### src/rtl/noun_loader_pkg.sv
// Shared widths, memory function codes and loader state encodings for noun_loader.
`ifndef MEM_FUNC_WRITE
`define MEM_FUNC_WRITE 2'b01
`endif

package noun_loader_pkg;

    localparam int unsigned ADDR_W         = 16;
    localparam int unsigned DATA_W         = 32;
    localparam int unsigned BYTES_PER_WORD = (DATA_W + 7) / 8;
    localparam int unsigned ASM_W          = BYTES_PER_WORD * 8;
    localparam int unsigned IDX_W          = (BYTES_PER_WORD > 1) ? $clog2(BYTES_PER_WORD) : 1;
    localparam int unsigned CNT_W          = 16;

    localparam logic [1:0] FUNC_NONE  = 2'b00;
    localparam logic [1:0] FUNC_WRITE = `MEM_FUNC_WRITE;

    typedef enum logic [3:0] {
        ST_IDLE = 4'd0,
        ST_HDR0 = 4'd1,
        ST_HDR1 = 4'd2,
        ST_BYTE = 4'd3,
        ST_REQ  = 4'd4,
        ST_WAIT = 4'd5,
        ST_DONE = 4'd6,
`ifdef LOADER_CHECKSUM_EN
        ST_CHK  = 4'd7,
`endif
        ST_ERR  = 4'd8
    } state_t;

endpackage

### src/rtl/noun_loader_word_assembler.sv
// word_assembler: drops each incoming byte into its little-endian lane of the word being built.
module word_assembler
    import noun_loader_pkg::*;
(
    input  logic             clk,
    input  logic             rst,
    input  logic             byte_valid,
    input  logic [7:0]       byte_data,
    input  logic [IDX_W-1:0] byte_idx,
    output logic [ASM_W-1:0] word_c,
    output logic             word_done_c
);

    logic [ASM_W-1:0] word_q;

    // Current word with this cycle's byte already merged, so the last byte needs no extra cycle.
    always_comb begin
        word_c = word_q;
        for (int unsigned k = 0; k < BYTES_PER_WORD; k++) begin
            if (byte_valid && (byte_idx == IDX_W'(k))) begin
                word_c[k*8 +: 8] = byte_data;
            end
        end
    end

    assign word_done_c = byte_valid && (byte_idx == IDX_W'(BYTES_PER_WORD - 1));

    always_ff @(posedge clk) begin
        if (!rst) begin
            word_q <= '0;
        end else if (byte_valid) begin
            word_q <= word_c;
        end
    end

endmodule

### src/rtl/noun_loader.sv
// noun_loader: one-shot host-link frame loader that writes N little-endian words to memory.
// Define LOADER_CHECKSUM_EN to require a trailing XOR checksum byte before completion.
module noun_loader
    import noun_loader_pkg::*;
#(
    parameter int unsigned BASE_ADDR = 1,
    parameter int unsigned TIMEOUT   = 1023
) (
    input  logic              clk,
    input  logic              rst,
    input  logic              in_valid,
    output logic              in_ready,
    input  logic [7:0]        in_data,
    output logic [1:0]        mem_func,
    output logic              mem_execute,
    output logic [ADDR_W-1:0] address,
    output logic [DATA_W-1:0] write_data,
    input  logic              mem_ready,
    output logic [ADDR_W-1:0] start_addr,
    output logic              load_done,
    output logic              load_error
);

    localparam int unsigned TMO_W = $clog2(TIMEOUT + 2);

    state_t            state;
    logic [CNT_W-1:0]  n_words;
    logic [CNT_W-1:0]  word_cnt;
    logic [7:0]        n_lo;
    logic [TMO_W-1:0]  tmo_cnt;
    logic [IDX_W-1:0]  byte_idx;
    logic              loaded;
`ifdef LOADER_CHECKSUM_EN
    logic [7:0]        chk;
`endif

    logic              take_c;
    logic              timed_c;
    logic              tmo_expired_c;
    logic              asm_valid_c;
    logic [ASM_W-1:0]  asm_word_c;
    logic              asm_done_c;

    assign take_c      = in_valid && in_ready;
    assign asm_valid_c = take_c && (state == ST_BYTE);

    always_comb begin
        timed_c = (state == ST_HDR1) || (state == ST_BYTE);
`ifdef LOADER_CHECKSUM_EN
        timed_c = timed_c || (state == ST_CHK);
`endif
    end

    assign tmo_expired_c = timed_c && !in_valid && (tmo_cnt == TMO_W'(TIMEOUT));

    // Execute is qualified by mem_ready in the same cycle so the memory sees it while it is ready.
    assign mem_execute = (state == ST_REQ) && mem_ready;
    assign start_addr  = ADDR_W'(BASE_ADDR);

    word_assembler u_asm (
        .clk         (clk),
        .rst         (rst),
        .byte_valid  (asm_valid_c),
        .byte_data   (in_data),
        .byte_idx    (byte_idx),
        .word_c      (asm_word_c),
        .word_done_c (asm_done_c)
    );

    always_ff @(posedge clk) begin
        if (!rst) begin
            state      <= ST_IDLE;
            in_ready   <= 1'b0;
            load_done  <= 1'b0;
            load_error <= 1'b0;
            mem_func   <= FUNC_NONE;
            address    <= '0;
            write_data <= '0;
            word_cnt   <= '0;
            tmo_cnt    <= '0;
            n_words    <= '0;
            n_lo       <= '0;
            byte_idx   <= '0;
            loaded     <= 1'b0;
`ifdef LOADER_CHECKSUM_EN
            chk        <= '0;
`endif
        end else begin
            load_done <= 1'b0;

            // Idle-gap counter only runs while the host owes us a byte mid-frame.
            if (timed_c && !in_valid) begin
                tmo_cnt <= tmo_cnt + TMO_W'(1);
            end else begin
                tmo_cnt <= '0;
            end

`ifdef LOADER_CHECKSUM_EN
            if (take_c && (state != ST_CHK)) begin
                chk <= chk ^ in_data;
            end
`endif

            if (tmo_expired_c) begin
                state      <= ST_ERR;
                in_ready   <= 1'b0;
                load_error <= 1'b1;
            end else begin
                case (state)
                    ST_IDLE: begin
                        if (!loaded) begin
                            state    <= ST_HDR0;
                            in_ready <= 1'b1;
                        end
                    end
                    ST_HDR0: begin
                        if (take_c) begin
                            n_lo  <= in_data;
                            state <= ST_HDR1;
                        end
                    end
                    ST_HDR1: begin
                        if (take_c) begin
                            n_words <= {in_data, n_lo};
                            if ({in_data, n_lo} == '0) begin
`ifdef LOADER_CHECKSUM_EN
                                state    <= ST_CHK;
`else
                                state    <= ST_DONE;
                                in_ready <= 1'b0;
`endif
                            end else begin
                                state <= ST_BYTE;
                            end
                        end
                    end
                    ST_BYTE: begin
                        if (asm_valid_c) begin
                            byte_idx <= asm_done_c ? '0 : byte_idx + IDX_W'(1);
                        end
                        if (asm_done_c) begin
                            state      <= ST_REQ;
                            in_ready   <= 1'b0;
                            address    <= ADDR_W'(BASE_ADDR) + ADDR_W'(word_cnt);
                            mem_func   <= FUNC_WRITE;
                            write_data <= asm_word_c[DATA_W-1:0];
                        end
                    end
                    ST_REQ: begin
                        if (mem_ready) begin
                            state <= ST_WAIT;
                        end
                    end
                    ST_WAIT: begin
                        if (mem_ready) begin
                            word_cnt <= word_cnt + CNT_W'(1);
                            mem_func <= FUNC_NONE;
                            if (word_cnt + CNT_W'(1) == n_words) begin
`ifdef LOADER_CHECKSUM_EN
                                state    <= ST_CHK;
                                in_ready <= 1'b1;
`else
                                state    <= ST_DONE;
`endif
                            end else begin
                                state    <= ST_BYTE;
                                in_ready <= 1'b1;
                            end
                        end
                    end
`ifdef LOADER_CHECKSUM_EN
                    ST_CHK: begin
                        if (take_c) begin
                            in_ready <= 1'b0;
                            if (in_data == chk) begin
                                state <= ST_DONE;
                            end else begin
                                state      <= ST_ERR;
                                load_error <= 1'b1;
                            end
                        end
                    end
`endif
                    ST_DONE: begin
                        state     <= ST_IDLE;
                        load_done <= 1'b1;
                        loaded    <= 1'b1;
                    end
                    ST_ERR: begin
                        in_ready   <= 1'b0;
                        load_error <= 1'b1;
                    end
                    default: begin
                        state      <= ST_ERR;
                        in_ready   <= 1'b0;
                        load_error <= 1'b1;
                    end
                endcase
            end
        end
    end

endmodule

### config.mk
export PLATFORM = ihp-sg13g2
export DESIGN_NAME = noun_loader
export DESIGN_NICKNAME = d
export VERILOG_FILES = /design/src/rtl/noun_loader_pkg.sv /design/src/rtl/noun_loader_word_assembler.sv /design/src/rtl/noun_loader.sv
export SDC_FILE = /design/constraint.sdc
export NUM_CORES = 1
export LEC_CHECK = 0
export ABC_AREA = 1
export ABC_CLOCK_PERIOD_IN_PS = 6100
export BUFFER_PORTS_ARGS = -buffer_cell sg13g2_buf_2
export CAP_MARGIN = 15
export CORE_ASPECT_RATIO = 0.5
export CORE_MARGIN = 25
export CORE_UTILIZATION = 55
export CTS_CLUSTER_DIAMETER = 120
export DETAILED_ROUTE_END_ITERATION = 8
export HOLD_SLACK_MARGIN = 0.1
export PLACE_DENSITY_LB_ADDON = 0.15
export SYNTH_ARGS = -nofsm -noshare
export SYNTH_HDL_FRONTEND = slang
export SYNTH_SLANG_ARGS = --single-unit
### constraint.sdc
create_clock -name clk -period 6.1 [get_ports clk]
set_clock_uncertainty 0.2 [all_clocks]
set_input_delay 0 -clock clk [delete_from_list [all_inputs] [get_ports clk]]
set_output_delay 0 -clock clk [all_outputs]
set_load 0.02 [all_outputs]
==> results of run 1 <==
-- logic make-up (layout without fill, tap and decap cells) --
family / after synthesis / after routing
xor+xnor: 18 / 18
simple gates: 248 / 248
buf+inv: 162 / 311
other cells: 2 / 151
compound gates: 174 / 174
flops: 134 / 134
-- synth_stat cells, drive strengths merged, types with 2 or more instances --
master  instances
nor4            7
a21oi          62
nor3           18
and2           15
nand2         127
nor2           52
nand4           7
dfrbpq        134
buf            52
xor2            3
o21ai         108
inv           110
nand3          18
xnor2          15
nand2b          2
a221oi          2
-- worst min-delay path by stage --
stage                           to  cells past startpoint
finish                 address[14]                      2
global route            address[2]                      2
CTS                    n_words[13]                      4
detailed placement  write_data[27]                      3
global placement    write_data[27]                      3
floorplan           write_data[24]                      2
-- report_power, final --
part           switching (mW)  internal, mW
Combinational           0.104        0.0548
Sequential             0.0177          1.24
Clock                   0.316         0.778
-- area by class of cell --
class	instances	area share [%]
clock buffer	49	9.87
timing repair buffer	146	10.2
sequential	134	43.1
multi-input combinational	440	25.5
clock inverter	6	0.214
tie	151	7.19
inverter	110	3.95
-- state kept, by name, summed over array words and instances (netlist names), 2 cells and up --
| signal | cells |
|---|---|
| n_words | 16 |
| byte_idx | 2 |
| tmo_cnt | 11 |
| word_cnt | 16 |
| address | 16 |
| write_data | 32 |
| state | 4 |
| n_lo | 8 |
| u_asm.word_q | 24 |
-- critical path, stage by stage (launching register included) --
cell           delay, ns
dfrbpq_1            0.20
nor2_1              0.13
inv_1               0.10
nor2_2              0.09
inv_1               0.07
nor2_1              0.11
nand2_1             0.10
nor2_2              0.10
inv_2               0.06
nor2_2              0.13
inv_2               0.06
nor2_1              0.10
buf_1               0.20
buf_1               0.19
buf_1               0.17
nand2_1             0.08
o21ai_1             0.05
dlygate4sd3_1       0.39
-- per-stage QoR --
stage | utilization [%] | worst slack [ns] | hold WS (ns) | area, sq um
final | 76.2 | 3.43 | 0.0953 | 15200
after global routing | 76.2 | 3.22 | 0.108 | 15200
after CTS | 76.2 | 3.52 | 0.101 | 15200
after detailed placement | 65.0 | 3.57 | 0.0284 | 13000
after global placement | 65.0 | 3.73 | 0.0175 | 13000
after floorplan | - | 4.16 | -0.101 | 12600
-- routing by layer --
metal	share of wire [%]	routed length, um	track usage, %
Metal5	0	0	0
Metal4	2.7	597	0.0446
Metal3	41	8980	11.4
Metal2	57	12500	20.1
==> impl_metrics.yaml, run 1 <==
status:
  status: "finished, violations left"
  violations: "max-fanout violations"
drt:
  routedWlPerCell_um: 21.3
  drc_errors: 0
  drtIter0Drc: 311
  vias: 5380
  drtAntennaViolNets: 0
  routed_wl_um: 22100
  avgViaCountPerCell: 5.19
  drtPass1Iterations: 4
sta:
  finalSetupViolCount: 0
  hold_violations: 0
  relSlewSlack_pct: 90.3
  period_share_pct: 43.7
  max_freq_mhz: 375
  finalSetupTns_ns: 0
  slew_viol_final: 0
  tightest_slew_ns: 0.244
  finalCriticalPeriod_ns: 2.67
  drv_fanout: 1
  rsz0062_at_grt: "false"
layout:
  fillers: 839
  multi_input_area_sq_mm: 0.00388
  seq_area_sq_mm: 0.00656
  fin_cells: 1036
  layout_common_cells: "135 x tiehi, 134 x dfrbpq_1, 126 x nand2_1"
  final_common_cell: "tiehi"
  drive_gt1_share_pct: 12.2
  fin_nets: 1044
  n_antenna_cell: 0
  synthToLayoutAreaGrowth_pct: 32.8
pwr:
  p_total_mw: 2.51
  ir_drop_v: 0.00306
  p_leak_nw: 409
  power_density_mw_per_mm2: 165
clock_tree:
  clock-root-buffer: "buf_8"
  cts_hold_buf: 42
  cts_resized: 0
  cts_made_buffers: 49
  cts.sinks: 134
  post-cts-setup-buffers: 0
  path_clk_slew_ns: 0.03
  clockBufferDepth: 3
  cts_tree: "built"
  clkLatencyLatePin_ns: 0.36
  h-tree-depth: 5
die:
  start_util_pct: 57.4
  rows: 26
  io_pins: 82
  dieArea_sq_mm: 0.0387
  tap-cell-count: 0
  fp.coreArea_sq_mm: 0.0200
  die_w_um: 254
  chipHeight_um: 152
worst_hold_path:
  min_from: "address[14]"
  min_path_type: "flop to flop"
worst_setup_path:
  ff2ff_path_depth: 17
  startpoint: "state[2]"
  cp_data_required_time_ns: 6.15
  worstPathMaxFanout: 8
  timing.reg2reg.setup_slack_ns: 3.43
  timing.rr.start: "state[2]"
  rr_endpoint: "write_data[26]"
  cp-start-kind: "flop"
  critPathArrivalTime_ns: 2.71
  critPathKind: "flop to flop"
  end_kind: "flop"
  cp-endpoint: "write_data[26]"
placement:
  dpl.hpwl_um: 15700
  portBuffers: 64
  dp.cells: 939
  gp_congestion: 0.488
logic_synthesis:
  synthesis.instances: 738
  synth-seq-area-share_pct: 57.2
  synthSimpleGateAreaFrac_pct: 17.6
  yosys_warnings: 1
  synthXorXnorAreaFrac_pct: 2.28
  synth_compound_area_share_pct: 13.9
  synth_comb_area_leader: "simple AND/OR/NAND/NOR gates"
  synth_area_sq_mm: 0.0115
  synth.mux.area_fraction_pct: 0
  synth_cell_type_count: 30
  synth_area_leaders: "dfrbpq_1 57%, o21ai_1 8.5%, nand2_1 8.0%, inv_1 5.1%, a21oi_1 4.8%"
  synth.avg_cell_area_sq_um: 15.5
  synth_top_flop_cell: "dfrbpq_1"
  synth_top_cell_area_share_pct: 57.2
  ys_ff_latch: 134
  yosys.area.top_type: "dfrbpq_1"
global_route:
  grt_overflow: 0
  grt_usage_pct: 7.65
  grt_pass1_vias: 5453
  grt_pass1_wl_um: 35400
  antenna_found_initial: 0
  grt_max_degree: 17
run:
  cap_violations: 0
No activity file was read; power rests on OpenSTA's default activity.
==> inputs of run 2 (changes only) <==
- ABC_AREA: 1 -> 0
- ABC_CLOCK_PERIOD_IN_PS: 6100 -> 2200
- CORE_UTILIZATION: 55 -> 53
- clock period: 6.1 -> 2.2 ns (I/O delays scaled with it)
==> run 2 against run 1 <==
Compared with the run above: the flow still finishes with violations (max-fanout violations); area after synthesis rose by 12%; synthesized cell count fell by 4.2%; worst hold slack improved by 0.0077 ns; sequential power rose to 2.7 times the previous value; cell count fell by 6.9%; largest power group unchanged; highest routed layer unchanged.
==> impl_metrics.yaml, run 2 <==
sta:
  rsz0062_at_grt: "false"
  drv_fanout: 1
  layout_setup_ws_ns: 0.170
  relSlewSlack_pct: 86.6
  max_freq_mhz: 492
  holdWs_ns: 0.103
  slew_viol_final: 0
  finalSetupViolCount: 0
  finalSetupTns_ns: 0
  period_share_pct: 92.3
  finalCriticalPeriod_ns: 2.03
  hold_violations: 0
  tightest_slew_ns: 0.336
die:
  chipHeight_um: 160
  rows: 28
  start_util_pct: 55.4
  die_w_um: 270
  dieArea_sq_mm: 0.0433
  io_pins: 82
  tap-cell-count: 0
  fp.coreArea_sq_mm: 0.0233
logic_synthesis:
  synth.avg_cell_area_sq_um: 18.2
  yosysMostFrequentCell: "dfrbpq_1"
  synth_cell_type_count: 39
  synth_top_flop_cell: "dfrbpq_1"
  synth_area_sq_mm: 0.0129
  ys_ff_latch: 134
  synth-seq-area-share_pct: 51.0
  yosys_warnings: 1
  synth_commonest_cells: "134 x dfrbpq_1, 115 x and2_1, 76 x mux2_1"
  yosys.area.top_type: "dfrbpq_1"
  synthesis.instances: 707
  synth_top_cell_area_share_pct: 51.0
  synth_area_leaders: "dfrbpq_1 51%, mux2_1 11%, and2_1 8.1%, xnor2_1 3.5%, buf_1 2.9%"
status:
  status: "finished, violations left"
  violations: "max-fanout violations"
layout:
  fin_util_pct: 68.3
  seq_area_sq_mm: 0.00656
  layout_common_cells: "135 x tiehi, 134 x dfrbpq_1, 115 x and2_1"
  fin_nets: 973
  multi_input_area_sq_mm: 0.00535
  final_common_cell: "tiehi"
  n_antenna_cell: 0
  fillers: 1119
  reg_top3: "write_data (32), u_asm.word_q (24)"
  largest_reg_flops: 32
  synthToLayoutAreaGrowth_pct: 23.3
  top_register: "write_data"
  drive_gt1_share_pct: 13.5
worst_setup_path:
  timing.reg2reg.setup_slack_ns: 0.17
  ff2ff_path_depth: 10
  cp_data_required_time_ns: 2.24
  cp-start-kind: "flop"
  critical_path_depth: 10
  crit_chain: "inv_1, nand2b_1, nor3_2, and3_1, buf_1, buf_1, and2_1, a21oi_1, nor2b_1, dlygate4sd3_1"
  path_delay_family: "buffers and inverters"
  cp_num_buf_inv: 4
  critPathKind: "flop to flop"
  crit_path_top_delay_cell: "dlygate4sd3_1"
  critPathArrivalTime_ns: 2.07
  crit_top_cell: "buf_1"
  end_kind: "flop"
  slowest_delay_ns: 0.39
  worstPathMaxFanout: 6
placement:
  dpl.hpwl_um: 16600
  gp_congestion: 0.504
  portBuffers: 64
  pre_cts_slack_ns: 0.312
drt:
  avgViaCountPerCell: 5.19
  drtPass1Iterations: 4
  routed_wl_um: 22400
  vias: 5011
  routedWlPerCell_um: 23.2
  wl_metal3_um: 10300
  drt-metal2-wl_um: 11800
  metal4_length_um: 333
  drc_errors: 0
  drtAntennaViolNets: 0
  drtIter0Drc: 245
clock_tree:
  clkLatencyLatePin_ns: 0.36
  path_clk_slew_ns: 0.03
  cts_made_buffers: 49
  h-tree-depth: 5
  cts.sinks: 134
  clock-root-buffer: "buf_8"
  clockBufferDepth: 3
  cts_resized: 0
  cts_tree: "built"
global_route:
  grt_pass1_vias: 5405
  antenna_found_initial: 0
  grt_pass1_wl_um: 35600
  grt_overflow: 0
  grt_usage_pct: 6.98
  grt_max_degree: 17
pwr:
  p_leak_nw: 563
  power_density_mw_per_mm2: 430
  ir_drop_v: 0.00709
worst_hold_path:
  min_path_type: "flop to flop"
  hold_path_depth: 2
run:
  cap_violations: 0
==> run 2: power by group <==
group | switching (mW) | internal (mW) | total (mW)
Combinational | 0.232 | 0.153 | 0.385
Clock | 0.894 | 2.16 | 3.05
Sequential | 0.0275 | 3.36 | 3.39
Total | 1.15 | 5.67 | 6.83
==> run 2: repair_timing <==
| item | 4_1_cts | 5_1_grt |
|---|---|---|
| setup endpoints to repair | 0 | 1 |
| setup buffers | 0 | 4 |
| hold buffers | 15 | 0 |
| hold endpoints to repair | 113 | 0 |
==> run 2: cell type report <==
| cell class | instances | area share [%] |
|---|---|---|
| Clock buffer | 49 | 9.47 |
| Clock inverter | 6 | 0.206 |
| Inverter | 15 | 0.514 |
| Multi-Input combinational cell | 474 | 33.7 |
| Sequential cell | 134 | 41.3 |
| Tie cell | 151 | 6.90 |
| Timing Repair Buffer | 136 | 7.89 |
==> run 2: metrics by stage <==
| step | instance area, sq um | power (mW) | std cells |
|---|---|---|---|
| floorplan | 14000 | 3.71 | 856 |
| global placement | 14100 | 3.77 | 891 |
| detailed placement | 14100 | 3.77 | 891 |
| CTS | 15900 | 6.85 | 961 |
| global route | 15900 | 7.05 | 965 |
| finish | 15900 | 6.83 | 965 |
==> run 2: worst reg2reg max path, delay by kind of cell, from the launching register on <==
kind                   cells  stage delay (ns)
and+or+nand+nor            5             0.66
DFF                        1             0.22
buffers and inverters      4             0.80
AOI/OAI and AO/OA          1             0.04
==> run 2: path summary, 6_finish.rpt <==
path	from	end
worst min register to register	write_data[28]	write_data[28]
worst max register to register	state[2]	write_data[25]
worst max-delay path	state[2]	write_data[25]
worst min-delay path	write_data[28]	write_data[28]
==> run 2: cells by family after synthesis <==
| logic type | count (synthesis) | share of synthesized area, % |
|---|---|---|
| other | 2 | 0.113 |
| xor gates and xnor gates | 52 | 5.86 |
| and+or+nand+nor | 283 | 20.0 |
| AOI/OAI and AO/OA | 61 | 4.62 |
| DFF | 134 | 51.0 |
| muxes | 78 | 11.0 |
| buffers and inverters | 97 | 7.38 |
==> run 2: metal layers <==
| metal | vias up | part of all wire, % | track usage (%) |
|---|---|---|---|
| Metal3 | 57 | 46 | 11.7 |
| Metal1 | 2774 | - | - |
| Metal4 | 0 | 1.5 | 0 |
| Metal5 | - | 0 | 0 |
| Metal2 | 2180 | 53 | 16.8 |
==> inputs of run 3 (changes only) <==
- ABC_CLOCK_PERIOD_IN_PS: 2200 -> 1700
- clock period: 2.2 -> 1.7 ns (I/O delays scaled with it)
==> run 3 against run 2 <==
Compared with the run above: the flow still finishes with violations (max-fanout violations); sequential share of layout area down 1.2 points; wire length up 5.2%; critical path depth down 2; sequential power up 29%; flip-flop and latch count unchanged; first-iteration DRC count up 8.2%; clock power up 30%; combinational power up 46%; design area up 2.9%; worst hold slack worse by 0.0033 ns; power up 30%; non-clock buffer count up 52; highest routed layer is now Metal5.
==> impl_metrics.yaml, run 3 (synthesized netlist as in run 2, its figures left out) <==
status:
  status: "finished, violations left"
  violations: "max-fanout violations"
die:
  start_util_pct: 55.4
  chipHeight_um: 160
  dieArea_sq_mm: 0.0433
  rows: 28
  fp.coreArea_sq_mm: 0.0233
  tap-cell-count: 0
  io_pins: 82
  die_w_um: 270
worst_setup_path:
  worstPathMaxFanout: 4
  end_kind: "flop"
  cp_data_required_time_ns: 1.75
  startpoint: "word_cnt[7]"
  timing.rr.start: "word_cnt[7]"
  critPathArrivalTime_ns: 1.74
  cp-start-kind: "flop"
  critPathKind: "flop to flop"
placement:
  portBuffers: 64
  dp.cells: 938
  pre_cts_slack_ns: 0.0122
  gp_congestion: 0.509
  dpl.hpwl_um: 17900
clock_tree:
  path_clk_slew_ns: 0.02
  clock-root-buffer: "buf_8"
  clkLatencyLatePin_ns: 0.37
  cts.sinks: 134
  cts_made_buffers: 49
  clockBufferDepth: 3
  h-tree-depth: 5
  cts_tree: "built"
pwr:
  ir_drop_v: 0.00846
  p_leak_nw: 549
  power_density_mw_per_mm2: 545
drt:
  drtIter0Drc: 265
  drtAntennaViolNets: 0
  drtPass1Iterations: 4
  drc_errors: 0
  avgViaCountPerCell: 5.21
  routedWlPerCell_um: 23.2
  routed_wl_um: 23600
  vias: 5296
layout:
  fin_cells: 1017
  final_common_cell: "tiehi"
  reg_top3: "write_data (32), u_asm.word_q (24)"
  fin_nets: 1025
  fin_util_pct: 70.3
  top_register: "write_data"
  synthToLayoutAreaGrowth_pct: 26.9
  largest_reg_flops: 32
  n_antenna_cell: 0
  layout_common_cells: "135 x tiehi, 132 x dfrbpq_1, 115 x and2_1"
  drive_gt1_share_pct: 14.7
sta:
  period_share_pct: 99.8
  layout_setup_ws_ns: 0.00404
  tightest_slew_ns: 0.241
  max_freq_mhz: 590
  finalCriticalPeriod_ns: 1.70
  hold_violations: 0
  finalSetupViolCount: 0
  rsz0062_at_grt: "true"
  relSlewSlack_pct: 90.4
  slew_viol_final: 0
  drv_fanout: 1
global_route:
  grt_overflow: 0
  antenna_found_initial: 0
  grt_pass1_vias: 5672
  grt_usage_pct: 7.34
  grt_max_degree: 17
  grt_pass1_wl_um: 37500
worst_hold_path:
  min_path_type: "flop to flop"
  min_from: "write_data[27]"
run:
  cap_violations: 0
[run 3: changes by cell type in the layout (fill, tap and decap cells not counted), sizes merged]
cell,before,now
buf,170,224
dlygate4sd3,15,13
[run 3: path summary, 6_finish.rpt]
kind,to,slack (ns),depth (start not counted)
worst min register to register,write_data[27],0.1,2
worst max-delay path,state[2],0.004,8
worst max register to register,state[2],0.004,8
worst min-delay path,write_data[27],0.1,2
[run 3: final cells by class]
type	instances	area, sq um
clock buffer	49	1500
clock inverter	6	32.7
fill	1041	6920
inverter	15	81.6
multi-input combinational	474	5360
sequential	134	6570
tie	151	1100
timing repair buffer	188	1700
[run 3: critical path, cell delays in order (launching register included)]
cell and delay, ns:
dfrbpq_1 0.18, nand4_1 0.11, buf_2 0.12, buf_1 0.09, or4_1 0.26, xnor2_1 0.12, a221oi_1 0.13, and4_2 0.24
a21o_1 0.11
[run 3: metrics by stage]
step	hold slack, ns	total power, mW	area (sq um)	setup TNS [ns]
finish	0.0997	8.91	16300	0
CTS	0.101	8.92	16300	0
global route	0.114	9.18	16300	-0.176
global placement	0.0134	4.93	14500	-0.00366
floorplan	-0.0927	4.80	14000	0
detailed placement	0.0155	4.94	14500	0
[run 3: power by group]
part | switching, mW | total, mW | internal (mW)
combinational | 0.333 | 0.563 | 0.230
clock | 1.16 | 3.95 | 2.79
sequential | 0.0381 | 4.39 | 4.35
total | 1.53 | 8.91 | 7.38
[run 3: repair_timing]
| item | in CTS | in global routing |
|---|---|---|
| gates resized for setup | 2 | 9 |
| setup buffers | 4 | 7 |
| endpoints found under the setup margin | 2 | 21 |
| gates cloned | 0 | 0 |
| hold buffers | 13 | 0 |
| pin swaps | 5 | 15 |
| endpoints found under the hold margin | 117 | 0 |
[run 3: layer usage]
layer | share of wire (%) | global-route usage (%) | wire length (um)
Metal5 | 0.017 | 0 | 4
Metal4 | 2.1 | 0 | 492
Metal2 | 51 | 17.3 | 12000
Metal3 | 47 | 12.5 | 11000
